==> config.mk <==
export PLATFORM = ihp-sg13g2
export DESIGN_NAME = tdm_demux5to1_3bit
export DESIGN_NICKNAME = d
export VERILOG_FILES = /design/src/rtl/tdm_demux5to1_3bit.sv
export SDC_FILE = /design/constraint.sdc
export NUM_CORES = 1
export LEC_CHECK = 0
export ABC_AREA = 1
export BUFFER_PORTS_ARGS = -buffer_cell sg13g2_buf_2
export CAP_MARGIN = 20
export CELL_PAD_IN_SITES_DETAIL_PLACEMENT = 1
export CELL_PAD_IN_SITES_GLOBAL_PLACEMENT = 1
export CORE_MARGIN = 22
export CORE_UTILIZATION = 41
export DETAILED_ROUTE_END_ITERATION = 7
export PLACE_DENSITY_LB_ADDON = 0.1
export REMOVE_ABC_BUFFERS = 1
export SLEW_MARGIN = 10
export SYNTH_ARGS = -nofsm -noshare
export SYNTH_HDL_FRONTEND = slang
export SYNTH_SLANG_ARGS = --single-unit
export TNS_END_PERCENT = 100
==> constraint.sdc <==
create_clock -name clk -period 0.92 [get_ports clk]
set_input_delay 0.184 -clock clk [delete_from_list [all_inputs] [get_ports clk]]
set_output_delay 0.184 -clock clk [all_outputs]
set_load 0.03 [all_outputs]
==> src/rtl/tdm_demux5to1_3bit.sv <==
// rtl/tdm_demux5to1_3bit.sv - 5-channel TDM demultiplexer with frame lock
//
// Receives a serialized stream of WIDTH-bit symbols, one slot per valid beat,
// slot 0 marked by sync. Locks onto the frame, tracks the slot index and
// rebuilds channels U..Y into registered outputs.
//
// Optional feature macro: TDM_SHADOW_EN
//   defined   : beats land in shadow registers; U..Y update together on the
//               edge that raises frame_done (no mixed-frame outputs).
//   undefined : each channel output updates on the edge its slot is accepted.
//
// Ports:
//   clk        in   rising-edge clock
//   rst_n      in   asynchronous active-low reset
//   M          in   serialized symbol (WIDTH)
//   valid      in   M/sync meaningful this cycle
//   sync       in   beat is slot 0 (qualified by valid)
//   U..Y       out  recovered channels, slots 0..4 (WIDTH, registered)
//   S2,S1,S0   out  next expected slot index (0..4)
//   locked     out  frame alignment held
//   frame_done out  1-cycle pulse after slot 4 accepted while locked
//   sync_err   out  1-cycle pulse on sync seen at slot != 0 while locked

module tdm_demux5to1_3bit #(
  parameter int WIDTH      = 3,
  parameter int MISS_LIMIT = 2
) (
  input  logic             clk,
  input  logic             rst_n,
  input  logic [WIDTH-1:0] M,
  input  logic             valid,
  input  logic             sync,
  output logic [WIDTH-1:0] U,
  output logic [WIDTH-1:0] V,
  output logic [WIDTH-1:0] W,
  output logic [WIDTH-1:0] X,
  output logic [WIDTH-1:0] Y,
  output logic             S0,
  output logic             S1,
  output logic             S2,
  output logic             locked,
  output logic             frame_done,
  output logic             sync_err
);

  typedef enum logic {HUNT = 1'b0, LOCK = 1'b1} state_t;

  localparam logic [2:0] MISS_LIM = 3'(MISS_LIMIT);

  state_t           state_q, state_d;
  logic [2:0]       slot_q, slot_d;
  logic [2:0]       miss_q, miss_d;
  logic             frame_done_q, frame_done_d;
  logic             sync_err_q, sync_err_d;
  logic [WIDTH-1:0] u_q, v_q, w_q, x_q, y_q;

  // Write strobe and target slot for the current beat.
  logic             wr_en;
  logic [2:0]       wr_slot;

`ifdef TDM_SHADOW_EN
  // Slots 0..3 are staged; slot 4 arrives on the transfer edge itself and
  // goes straight to Y, so it needs no shadow.
  logic [WIDTH-1:0] sh_u_q, sh_v_q, sh_w_q, sh_x_q;
`endif

  always_comb begin
    state_d      = state_q;
    slot_d       = slot_q;
    miss_d       = miss_q;
    frame_done_d = 1'b0;
    sync_err_d   = 1'b0;
    wr_en        = 1'b0;
    wr_slot      = 3'd0;

    if (valid) begin
      case (state_q)
        HUNT: begin
          if (sync) begin
            wr_en   = 1'b1;
            slot_d  = 3'd1;
            miss_d  = 3'd0;
            state_d = LOCK;
          end
        end

        LOCK: begin
          if (slot_q == 3'd0) begin
            if (sync) begin
              wr_en  = 1'b1;
              slot_d = 3'd1;
              miss_d = 3'd0;
            end else if (3'(miss_q + 3'd1) >= MISS_LIM) begin
              // Too many frames without sync: give up, discard this beat.
              state_d = HUNT;
              slot_d  = 3'd0;
              miss_d  = MISS_LIM;
            end else begin
              // Missing sync tolerated: keep the data, count the miss.
              wr_en  = 1'b1;
              slot_d = 3'd1;
              miss_d = 3'(miss_q + 3'd1);
            end
          end else if (sync) begin
            // Early sync: abandon the partial frame and restart at slot 0.
            sync_err_d = 1'b1;
            wr_en      = 1'b1;
            slot_d     = 3'd1;
            miss_d     = 3'd0;
          end else begin
            wr_en   = 1'b1;
            wr_slot = slot_q;
            if (slot_q == 3'd4) begin
              slot_d       = 3'd0;
              frame_done_d = 1'b1;
            end else begin
              slot_d = 3'(slot_q + 3'd1);
            end
          end
        end

        default: begin
          state_d = HUNT;
          slot_d  = 3'd0;
        end
      endcase
    end
  end

  always_ff @(posedge clk or negedge rst_n) begin
    if (!rst_n) begin
      state_q      <= HUNT;
      slot_q       <= 3'd0;
      miss_q       <= 3'd0;
      frame_done_q <= 1'b0;
      sync_err_q   <= 1'b0;
      u_q          <= '0;
      v_q          <= '0;
      w_q          <= '0;
      x_q          <= '0;
      y_q          <= '0;
`ifdef TDM_SHADOW_EN
      sh_u_q       <= '0;
      sh_v_q       <= '0;
      sh_w_q       <= '0;
      sh_x_q       <= '0;
`endif
    end else begin
      state_q      <= state_d;
      slot_q       <= slot_d;
      miss_q       <= miss_d;
      frame_done_q <= frame_done_d;
      sync_err_q   <= sync_err_d;
`ifdef TDM_SHADOW_EN
      if (wr_en) begin
        case (wr_slot)
          3'd0:    sh_u_q <= M;
          3'd1:    sh_v_q <= M;
          3'd2:    sh_w_q <= M;
          3'd3:    sh_x_q <= M;
          default: ;
        endcase
      end
      if (frame_done_d) begin
        u_q <= sh_u_q;
        v_q <= sh_v_q;
        w_q <= sh_w_q;
        x_q <= sh_x_q;
        y_q <= M;
      end
`else
      if (wr_en) begin
        case (wr_slot)
          3'd0:    u_q <= M;
          3'd1:    v_q <= M;
          3'd2:    w_q <= M;
          3'd3:    x_q <= M;
          3'd4:    y_q <= M;
          default: ;
        endcase
      end
`endif
    end
  end

  assign U          = u_q;
  assign V          = v_q;
  assign W          = w_q;
  assign X          = x_q;
  assign Y          = y_q;
  assign S0         = slot_q[0];
  assign S1         = slot_q[1];
  assign S2         = slot_q[2];
  assign locked     = (state_q == LOCK);
  assign frame_done = frame_done_q;
  assign sync_err   = sync_err_q;

endmodule

==> flow_summary_export.csv, run 1 <==
group,metric,value,unit
sta,number_of_max_fanout_violations_in_the_final_report,0,
cts,clock_tree.root_cell,"buf_2",
sta,tightest_slew,0.146,ns
cells_and_area,design_area,2360,um2
routing,postRouteAntennaNets,0,
worst_setup_path,critical_path_fanout_max,6,
global_routing,global_route.usage.total,4.79,%
sta,drv_slew,0,
routing,route.metal3.wl,1750,um
routing,wl_metal2,2340,um
power,leakage,116,nW
synth,yosysWarnings,1,
routing,drtPass1Iterations,4,
worst_setup_path,ff2ff_path_depth,5,
worst_setup_path,crit-reg2reg-launch,"locked$_DFFE_PN0P_",
floorplan,placementRows,17,
worst_setup_path,crit-reg2reg-capture,"V[1]$_DFFE_PN0P_",
sta,max-slew-margin-rel,94.2,%
worst_setup_path,setup_crit_end_kind,"flop",
placement,post_dp_cell_area,2220,um2
cells_and_area,mostFrequentLayoutCells,"buf_2, nand2_1, dfrbpq_1",
min_path,whs_endpoint,"slot_q[2]$_DFFE_PN0P_",
synth,ys_types,19,
cts,clock_sinks,24,
worst_setup_path,rrSetupSlack,0.06,ns
cts,cts-htree-levels,2,
routing,drt-vias-per-instance,5.78,
synth,number_of_instances_in_the_synthesized_netlist,103,
worst_setup_path,setup.worst_path.class,"flop to flop",
sta,finalHoldViolations,0,
synth,seq_total_area_yosys,63.5,%
sta,fmax,1160,MHz
placement,placement.io_buffers,27,
routing,dr_total_vias,913,
placement,gp_congestion,0.522,
synth,synth_area_per_inst,18.0,um2
floorplan,dieArea,12400,um2
floorplan,pin_count,28,
routing,metal4RoutedLength,63,um
global_routing,grt_antenna_before_repair,0,
routing,drc,0,
cells_and_area,multiInputGateArea,615,um2
routing,totalWireLength,4150,um
floorplan,core,4290,um2
sta,finClkSkew,0.00587,ns
cells_and_area,mostFrequentLayoutCell,"buf_2",
global_routing,grt_first_pass_wirelength,6310,um
cts,clk_pin_slew,0.07,ns
routing,detailedRoute.firstIterationViolations,55,
cells_and_area,insertedDiodeCount,0,
sta,min_tclk_post_route,0.864,ns
global_routing,globalRouteOverflowTotal,0,
min_path,holdCritStartpoint,"sync",
cells_and_area,fill_cells,302,
placement,detailed_place_hpwl,3220,um
floorplan,die_w,111,um
cts,worst_skew_pair.late_latency,0.20,ns
cells_and_area,final_layout_size_suffix_gt1_share,36.7,%
synth,synth_area,1850,um2
floorplan,n_tap_cell,0,
min_path,min_path_cells,2,
floorplan,fp.dieH,111,um
sta,final.setup.worst_slack,0.0555,ns
cts,cts-root-to-sink-buffers,2,
cells_and_area,area_growth,27.2,%
cells_and_area,final_nets,167,
worst_setup_path,worst-endpoint-required,0.99,ns
worst_setup_path,worst_setup_path_start_kind,"flop",
routing,post_drt_wl_per_cell,26.3,um
floorplan,floorplan.initialDensity,43.2,%
sta,final-setup-viol-count,0,
power,cellPowerDensity,1500,nW/um2
sta,layout_worst_path_cycle_share,94.0,%
job,cap_viol_max_count,0,
cts,tritoncts,"done",
routing,topRoutingLayerUsed,"Metal4",
min_path,type_of_the_most_critical_hold_path,"input port to flop",
global_routing,grt_pass1_vias,945,
cts,numCtsBuffers,5,
outcome,outcome,"complete, no violations",
synth,synth-seq-cells,24,
cells_and_area,seq_area,1190,um2
global_routing,largest_net_degree_at_the_start_of_global_routing,9,
placement,place_ws,-0.00518,ns
power,ir_drop,6.44,mV
worst_setup_path,worst-endpoint-arrival,0.93,ns
sta,setup_repair_after_global_routing_missed_its_margin,"true",
[per-stage QoR]
step                setup TNS (ns)  cells  util (%)  power, mW  hold slack [ns]
floorplan                   -0.543    102         -       2.71            0.258
global placement                 0    146      51.8       3.14            0.278
detailed placement        -0.00518    146      51.8       3.19            0.283
CTS                              0    151      52.9       3.50            0.182
global route               -0.0971    158      55.0       3.72            0.179
finish                           0    158      55.0       3.54            0.191
[Yosys cell counts (all sizes together)]
cell type / n / area, um2
a21oi: 5 / 45.4
a22oi: 1 / 10.8
nor3: 3 / 34.5
nand2b: 1 / 14.5
inv: 12 / 65.3
nor4: 1 / 21.8
a221oi: 1 / 14.5
nand4: 4 / 43.5
o21ai: 16 / 145
buf: 1 / 9.07
xor2: 1 / 14.5
nor2: 7 / 54.4
nand3: 3 / 27.2
nor2b: 1 / 9.07
nand2: 22 / 167
dfrbpq: 24 / 1180
[cell families (layout without fill, tap and decap cells)]
kind of cell / Yosys count / count (layout) / synth area share (%)
compound gates: 23 / 23 / 11.7
xor+xnor: 1 / 1 / 0.784
flops: 24 / 24 / 63.5
buf+inv: 13 / 68 / 4.02
simple gates: 42 / 42 / 20.1
[worst max-delay path by stage]
stage / start / end / cells after the start
final: locked$_DFFE_PN0P_ / V[1]$_DFFE_PN0P_ / 5
after floorplan: locked$_DFFE_PN0P_ / W[0]$_DFFE_PN0P_ / 4
after CTS: slot_q[1]$_DFFE_PN0P_ / S1 / 2
after detailed placement: valid / V[1]$_DFFE_PN0P_ / 6
after global routing: locked$_DFFE_PN0P_ / V[1]$_DFFE_PN0P_ / 5
after global placement: valid / X[1]$_DFFE_PN0P_ / 6
[layout make-up]
type | count | share of cell area, %
Clock buffer | 5 | 1.92
Inverter | 12 | 2.85
Multi-Input combinational cell | 66 | 26.1
Sequential cell | 24 | 50.3
Timing Repair Buffer | 51 | 18.8
[flip-flops by register name, summed over array words and instances (netlist names)]
name and cells:
Y 3, locked 1, X 3, U 3
miss_q 3, frame_done 1, V 3, sync_err 1
W 3, slot_q 3
[power by group]
part / total [mW] / switching [mW] / internal [mW]
sequential: 2.07 / 0.139 / 1.94
clock: 0.311 / 0.202 / 0.109
combinational: 1.16 / 0.747 / 0.408
total: 3.54 / 1.09 / 2.45
[critical path, stage by stage, from the launching register on]
cell and delay (ns):
dfrbpq_2 0.21, nand2_2 0.08, nor2_2 0.10, nand4_1 0.13, buf_2 0.14, o21ai_1 0.09
[metal layers]
metal   vias up  GRT usage (%)
Metal1      474              -
Metal3       13           7.14
Metal5        -              0
Metal4        0              0
Metal2      426           12.7
[what timing repair did]
item                                    CTS  global route
hold buffers                              0             0
setup buffers                             0             7
pin swaps                                 0             1
resized for setup                         1            15
endpoints found under the setup margin    1            19
Power figures use the tool's default switching activity.
==> run 2, diff against run 1 <==
--- a/config.mk
+++ b/config.mk
@@ -10,8 +10,8 @@
 export CAP_MARGIN = 20
 export CELL_PAD_IN_SITES_DETAIL_PLACEMENT = 1
 export CELL_PAD_IN_SITES_GLOBAL_PLACEMENT = 1
-export CORE_MARGIN = 22
 export CORE_UTILIZATION = 41
+export CTS_CLUSTER_DIAMETER = 40
 export DETAILED_ROUTE_END_ITERATION = 7
 export PLACE_DENSITY_LB_ADDON = 0.1
 export REMOVE_ABC_BUFFERS = 1
==> flow_summary_export.csv, run 2 (same netlist as run 1, synthesis figures left out) <==
group,metric,value,unit
placement,placed_cells,147,
cts,clock_sinks,24,
floorplan,pin_count,28,
routing,drtPass1Iterations,4,
cells_and_area,finalNonFillerCells,164,
sta,drv_slew,0,
floorplan,n_tap_cell,0,
worst_setup_path,crit-reg2reg-launch,"locked$_DFFE_PN0P_",
cts,cts-root-to-sink-buffers,2,
worst_setup_path,worst_setup_startpoint,"locked$_DFFE_PN0P_",
sta,tightest_slew,0.142,ns
floorplan,dieArea,10400,um2
sta,finClkSkew,0.0139,ns
global_routing,grt_pass1_vias,987,
routing,detailedRoute.firstIterationViolations,84,
sta,fmax,1100,MHz
power,report.power.total,3.55,mW
floorplan,die_w,102,um
cts,numCtsBuffers,5,
power,power_frac_clock,9.3,%
cells_and_area,fill_cells,306,
power,cellPowerDensity,1480,nW/um2
worst_setup_path,rrSetupSlack,0.01,ns
global_routing,global_route.usage.total,5.75,%
power,leakage,112,nW
floorplan,core,4290,um2
sta,min_tclk_post_route,0.905,ns
cts,tritoncts,"done",
global_routing,grt_first_pass_wirelength,6420,um
sta,fin_tns_setup,0,ns
sta,final.setup.worst_slack,0.0147,ns
global_routing,globalRouteOverflowTotal,0,
worst_setup_path,worst-endpoint-required,1.00,ns
routing,post_drt_wl_per_cell,24.7,um
power,power.net_switching,1.09,mW
worst_setup_path,worst-endpoint-arrival,0.98,ns
global_routing,grt_antenna_before_repair,0,
placement,place_ws,-0.0204,ns
power,p_int,2.46,mW
routing,drt-vias-per-instance,5.59,
cells_and_area,area_growth,29.6,%
sta,finalHoldWorstSlack,0.161,ns
sta,max-slew-margin-rel,94.3,%
sta,number_of_max_fanout_violations_in_the_final_report,0,
cts,clock_tree.root_cell,"buf_2",
cells_and_area,final_layout_size_suffix_gt1_share,34.1,%
power,combinationalPowerShare,32.1,%
global_routing,largest_net_degree_at_the_start_of_global_routing,9,
cts,cts-htree-levels,2,
cts,holdBufCountCts,0,
worst_setup_path,worst_setup_path_start_kind,"flop",
worst_setup_path,worstSetupEndpoint,"V[0]$_DFFE_PN0P_",
cells_and_area,mostFrequentLayoutCell,"buf_2",
power,ir_drop,8.67,mV
floorplan,fp.dieH,102,um
worst_setup_path,critical_path_fanout_max,6,
worst_setup_path,setup_crit_end_kind,"flop",
routing,totalWireLength,4050,um
power,seqPwrFrac,58.6,%
placement,placement.io_buffers,27,
cells_and_area,final_nets,173,
routing,drc,0,
sta,setup_repair_after_global_routing_missed_its_margin,"true",
min_path,type_of_the_most_critical_hold_path,"input port to flop",
worst_setup_path,ff2ff_path_depth,5,
worst_setup_path,setup.worst_path.class,"flop to flop",
sta,layout_worst_path_cycle_share,98.4,%
cells_and_area,mostFrequentLayoutCells,"buf_2, buf_1, dfrbpq_1",
cts,clk_pin_slew,0.08,ns
job,cap_viol_max_count,0,
sta,final-setup-viol-count,0,
worst_setup_path,crit-reg2reg-capture,"V[0]$_DFFE_PN0P_",
routing,dr_total_vias,916,
placement,detailed_place_hpwl,2910,um
floorplan,placementRows,17,
sta,finalHoldViolations,0,
routing,postRouteAntennaNets,0,
outcome,outcome,"complete, no violations",
cts,worst_skew_pair.late_latency,0.21,ns
cells_and_area,insertedDiodeCount,0,
placement,gp_congestion,0.469,
floorplan,floorplan.initialDensity,43.2,%
power,power.share.switching,30.6,%
==> run 2: changes by cell type in the layout (fill, tap and decap cells not counted) <==
cell / previous run / this run
buf_1: 14 / 20
nand2_1: 19 / 18
a21oi_1: 4 / 5
buf_4: 1 / 2
nand2_2: 3 / 4
inv_1: 11 / 12
dfrbpq_2: 6 / 5
a21oi_2: 1 / 0
buf_2: 41 / 40
dfrbpq_1: 18 / 19
inv_2: 1 / 0
==> run 2: area by class of cell <==
cell class	instances	area, um2	area share (%)
flip-flops and latches	24	1180	49.4
multi-input cells	66	613	25.5
repair buffers	57	492	20.5
inverters	12	65.3	2.72
clock buffers	5	45.4	1.89
==> run 2: repair_timing <==
item,in CTS,in global routing
setup buffers,3,10
pin swaps,1,6
gates resized for setup,2,14
endpoints found under the setup margin,8,21
==> run 2: critical path, cell delays in order (launching register included) <==
cell and delay (ns):
dfrbpq_2 0.22, nand2_2 0.09, nor2_2 0.11, nand4_1 0.11, buf_2 0.14, o21ai_1 0.09
==> run 2: how the worst min path moves through the flow <==
| stage | from | to | slack [ns] | cells after the start |
|---|---|---|---|---|
| after floorplan | valid | locked$_DFFE_PN0P_ | 0.26 | 1 |
| after global placement | V[0]$_DFFE_PN0P_ | V[0]$_DFFE_PN0P_ | 0.28 | 2 |
| after detailed placement | V[1]$_DFFE_PN0P_ | V[1]$_DFFE_PN0P_ | 0.28 | 2 |
| after CTS | sync | slot_q[2]$_DFFE_PN0P_ | 0.15 | 2 |
| after global routing | sync | slot_q[2]$_DFFE_PN0P_ | 0.14 | 2 |
| final | sync | slot_q[2]$_DFFE_PN0P_ | 0.16 | 2 |
==> run 2: per-layer routing <==
layer	vias up	part of all wire, %	GRT usage, %	wire, um
Metal3	8	39	8.43	1580
Metal2	421	60	15.6	2430
Metal4	0	1.0	0	42
Metal5	-	0	0	0
Metal1	487	-	-	-
==> run 2: through the flow <==
step / area (um2) / util (%)
2_1_floorplan: 1840 / -
3_3_place_gp: 2230 / 51.9
3_5_place_dp: 2230 / 51.9
4_1_cts: 2300 / 53.6
5_1_grt: 2400 / 56.0
6_report: 2400 / 56.0
==> run 2: power by group through the flow <==
| stage | logic (mW) | registers (mW) | clock network [mW] |
|---|---|---|---|
| after floorplan | 0.297 | 2.41 | 0 |
| after global placement | 1.05 | 2.09 | 0 |
| after detailed placement | 1.07 | 2.10 | 0 |
| after CTS | 1.08 | 2.08 | 0.340 |
| after global routing | 1.25 | 2.11 | 0.382 |
| final | 1.14 | 2.08 | 0.330 |
==> run 3, diff against run 2 <==
--- a/config.mk
+++ b/config.mk
@@ -10,7 +10,7 @@
 export CAP_MARGIN = 20
 export CELL_PAD_IN_SITES_DETAIL_PLACEMENT = 1
 export CELL_PAD_IN_SITES_GLOBAL_PLACEMENT = 1
-export CORE_UTILIZATION = 41
+export CORE_UTILIZATION = 25
 export CTS_CLUSTER_DIAMETER = 40
 export DETAILED_ROUTE_END_ITERATION = 7
 export PLACE_DENSITY_LB_ADDON = 0.1
==> flow_summary_export.csv, run 3 (same netlist as run 1, synthesis figures left out) <==
group,metric,value,unit
cells_and_area,design_area,2380,um2
cts,worst_skew_pair.late_latency,0.19,ns
routing,drtPass1Iterations,4,
worst_setup_path,crit-reg2reg-launch,"locked$_DFFE_PN0P_",
floorplan,floorplan.initialDensity,26.1,%
sta,drv_slew,0,
sta,setup_repair_after_global_routing_missed_its_margin,"true",
placement,placement.io_buffers,27,
cells_and_area,fill_cells,531,
cells_and_area,mostFrequentLayoutCell,"buf_2",
global_routing,grt_antenna_before_repair,0,
placement,detailed_place_hpwl,3020,um
cts,clock_sinks,24,
global_routing,grt_first_pass_wirelength,6150,um
global_routing,grt_pass1_vias,966,
global_routing,global_route.usage.total,3.87,%
cts,clk_pin_slew,0.05,ns
power,power_frac_clock,11.8,%
worst_setup_path,setup.worst_path.class,"flop to flop",
floorplan,n_tap_cell,0,
routing,drt-vias-per-instance,5.54,
placement,place_ws,-0.0196,ns
worst_setup_path,ff2ff_path_depth,6,
sta,finClkSkew,0.00450,ns
min_path,min_path_cells,2,
power,power.share.switching,29.6,%
routing,route.metal3.wl,1720,um
worst_setup_path,crit-reg2reg-capture,"U[2]$_DFFE_PN0P_",
sta,number_of_max_fanout_violations_in_the_final_report,0,
job,cap_viol_max_count,0,
worst_setup_path,critical_path_fanout_max,6,
routing,dr_total_vias,875,
min_path,holdCritStartpoint,"valid",
cells_and_area,insertedDiodeCount,0,
cells_and_area,final_layout_size_suffix_gt1_share,34.8,%
cts,cts-root-to-sink-buffers,2,
power,cellPowerDensity,1520,nW/um2
cells_and_area,area_growth,28.2,%
floorplan,core,7110,um2
floorplan,die_w,121,um
cts,cts-htree-levels,2,
routing,post_drt_wl_per_cell,24.8,um
power,leakage,290,nW
sta,final.setup.worst_slack,0.0560,ns
worst_setup_path,worst_setup_startpoint,"locked$_DFFE_PN0P_",
cts,clock_tree.root_cell,"buf_4",
worst_setup_path,setup_crit_end_kind,"flop",
power,power.net_switching,1.07,mW
worst_setup_path,worst-endpoint-required,0.98,ns
placement,gp_congestion,0.466,
sta,final-setup-viol-count,0,
power,seqPwrFrac,58.2,%
global_routing,globalRouteOverflowTotal,0,
routing,detailedRoute.firstIterationViolations,28,
outcome,outcome,"complete, no violations",
cells_and_area,mostFrequentLayoutCells,"buf_2, dfrbpq_1, nand2_1",
routing,totalWireLength,3920,um
cts,numCtsBuffers,5,
global_routing,largest_net_degree_at_the_start_of_global_routing,9,
min_path,whs_endpoint,"locked$_DFFE_PN0P_",
floorplan,placementRows,22,
sta,min_tclk_post_route,0.864,ns
floorplan,pin_count,28,
sta,fmax,1160,MHz
placement,post_dp_cell_area,2210,um2
floorplan,fp.dieH,121,um
sta,finalHoldViolations,0,
worst_setup_path,rrSetupSlack,0.06,ns
power,ir_drop,8.40,mV
cells_and_area,final_nets,167,
routing,drc,0,
routing,metal4RoutedLength,12,um
min_path,type_of_the_most_critical_hold_path,"input port to flop",
worst_setup_path,worst-endpoint-arrival,0.92,ns
sta,layout_worst_path_cycle_share,93.9,%
sta,tightest_slew,0.149,ns
floorplan,dieArea,14700,um2
sta,max-slew-margin-rel,94.1,%
power,p_int,2.53,mW
routing,postRouteAntennaNets,0,
worst_setup_path,worst_setup_path_start_kind,"flop",
cts,tritoncts,"done",
routing,wl_metal2,2190,um
power,combinationalPowerShare,30.0,%
-- run 3: through the flow --
stage | utilization (%) | setup TNS, ns | hold slack (ns) | power, mW | std cells
finish | 33.4 | 0 | 0.152 | 3.60 | 158
global route | 33.4 | -0.128 | 0.146 | 3.80 | 158
CTS | 32.2 | 0 | 0.144 | 3.60 | 149
detailed placement | 31.1 | -0.0591 | 0.281 | 3.16 | 144
global placement | 31.1 | -0.00248 | 0.279 | 3.16 | 144
floorplan | - | -0.543 | 0.258 | 2.71 | 102
-- run 3: area by class of cell --
type | count | area, um2 | area share, %
timing repair buffer | 51 | 434 | 18.3
clock buffer | 5 | 72.6 | 3.06
inverter | 12 | 72.6 | 3.06
sequential | 24 | 1180 | 49.8
multi-input combinational | 66 | 613 | 25.8
-- run 3: worst max-delay path by stage --
| stage | endpoint | slack [ns] | depth (start not counted) |
|---|---|---|---|
| global placement | V[0]$_DFFE_PN0P_ | -0.002 | 6 |
| finish | U[2]$_DFFE_PN0P_ | 0.06 | 6 |
| floorplan | W[0]$_DFFE_PN0P_ | -0.06 | 4 |
| detailed placement | Y[1]$_DFFE_PN0P_ | -0.02 | 7 |
| CTS | Y[1]$_DFFE_PN0P_ | 0.01 | 7 |
| global route | V[0]$_DFFE_PN0P_ | -0.03 | 6 |
-- run 3: what timing repair did --
action,in CTS,in global routing
pin swaps,0,6
setup endpoints to repair,3,17
hold buffers,0,0
gates resized for setup,2,9
setup buffers,0,9
-- run 3: routing by layer --
metal	global-route usage, %	part of all wire (%)	vias up
Metal1	-	-	481
Metal2	9.70	56	392
Metal3	6.19	44	2
Metal4	0	0.31	0
Metal5	0	0	-
-- run 3: critical path, stage by stage (launching register included) --
cell	delay (ns)
dfrbpq_2	0.20
nand2_2	0.09
buf_1	0.08
nand2b_2	0.11
nand2_2	0.04
nand2_2	0.10
o21ai_1	0.11
-- run 3: power groups by stage --
stage               registers, mW  clock network, mW  logic, mW
floorplan                    2.41                  0      0.297
finish                       2.09              0.426       1.08
detailed placement           2.10                  0       1.06
global route                 2.14              0.483       1.19
global placement             2.10                  0       1.06
CTS                          2.09              0.444       1.06
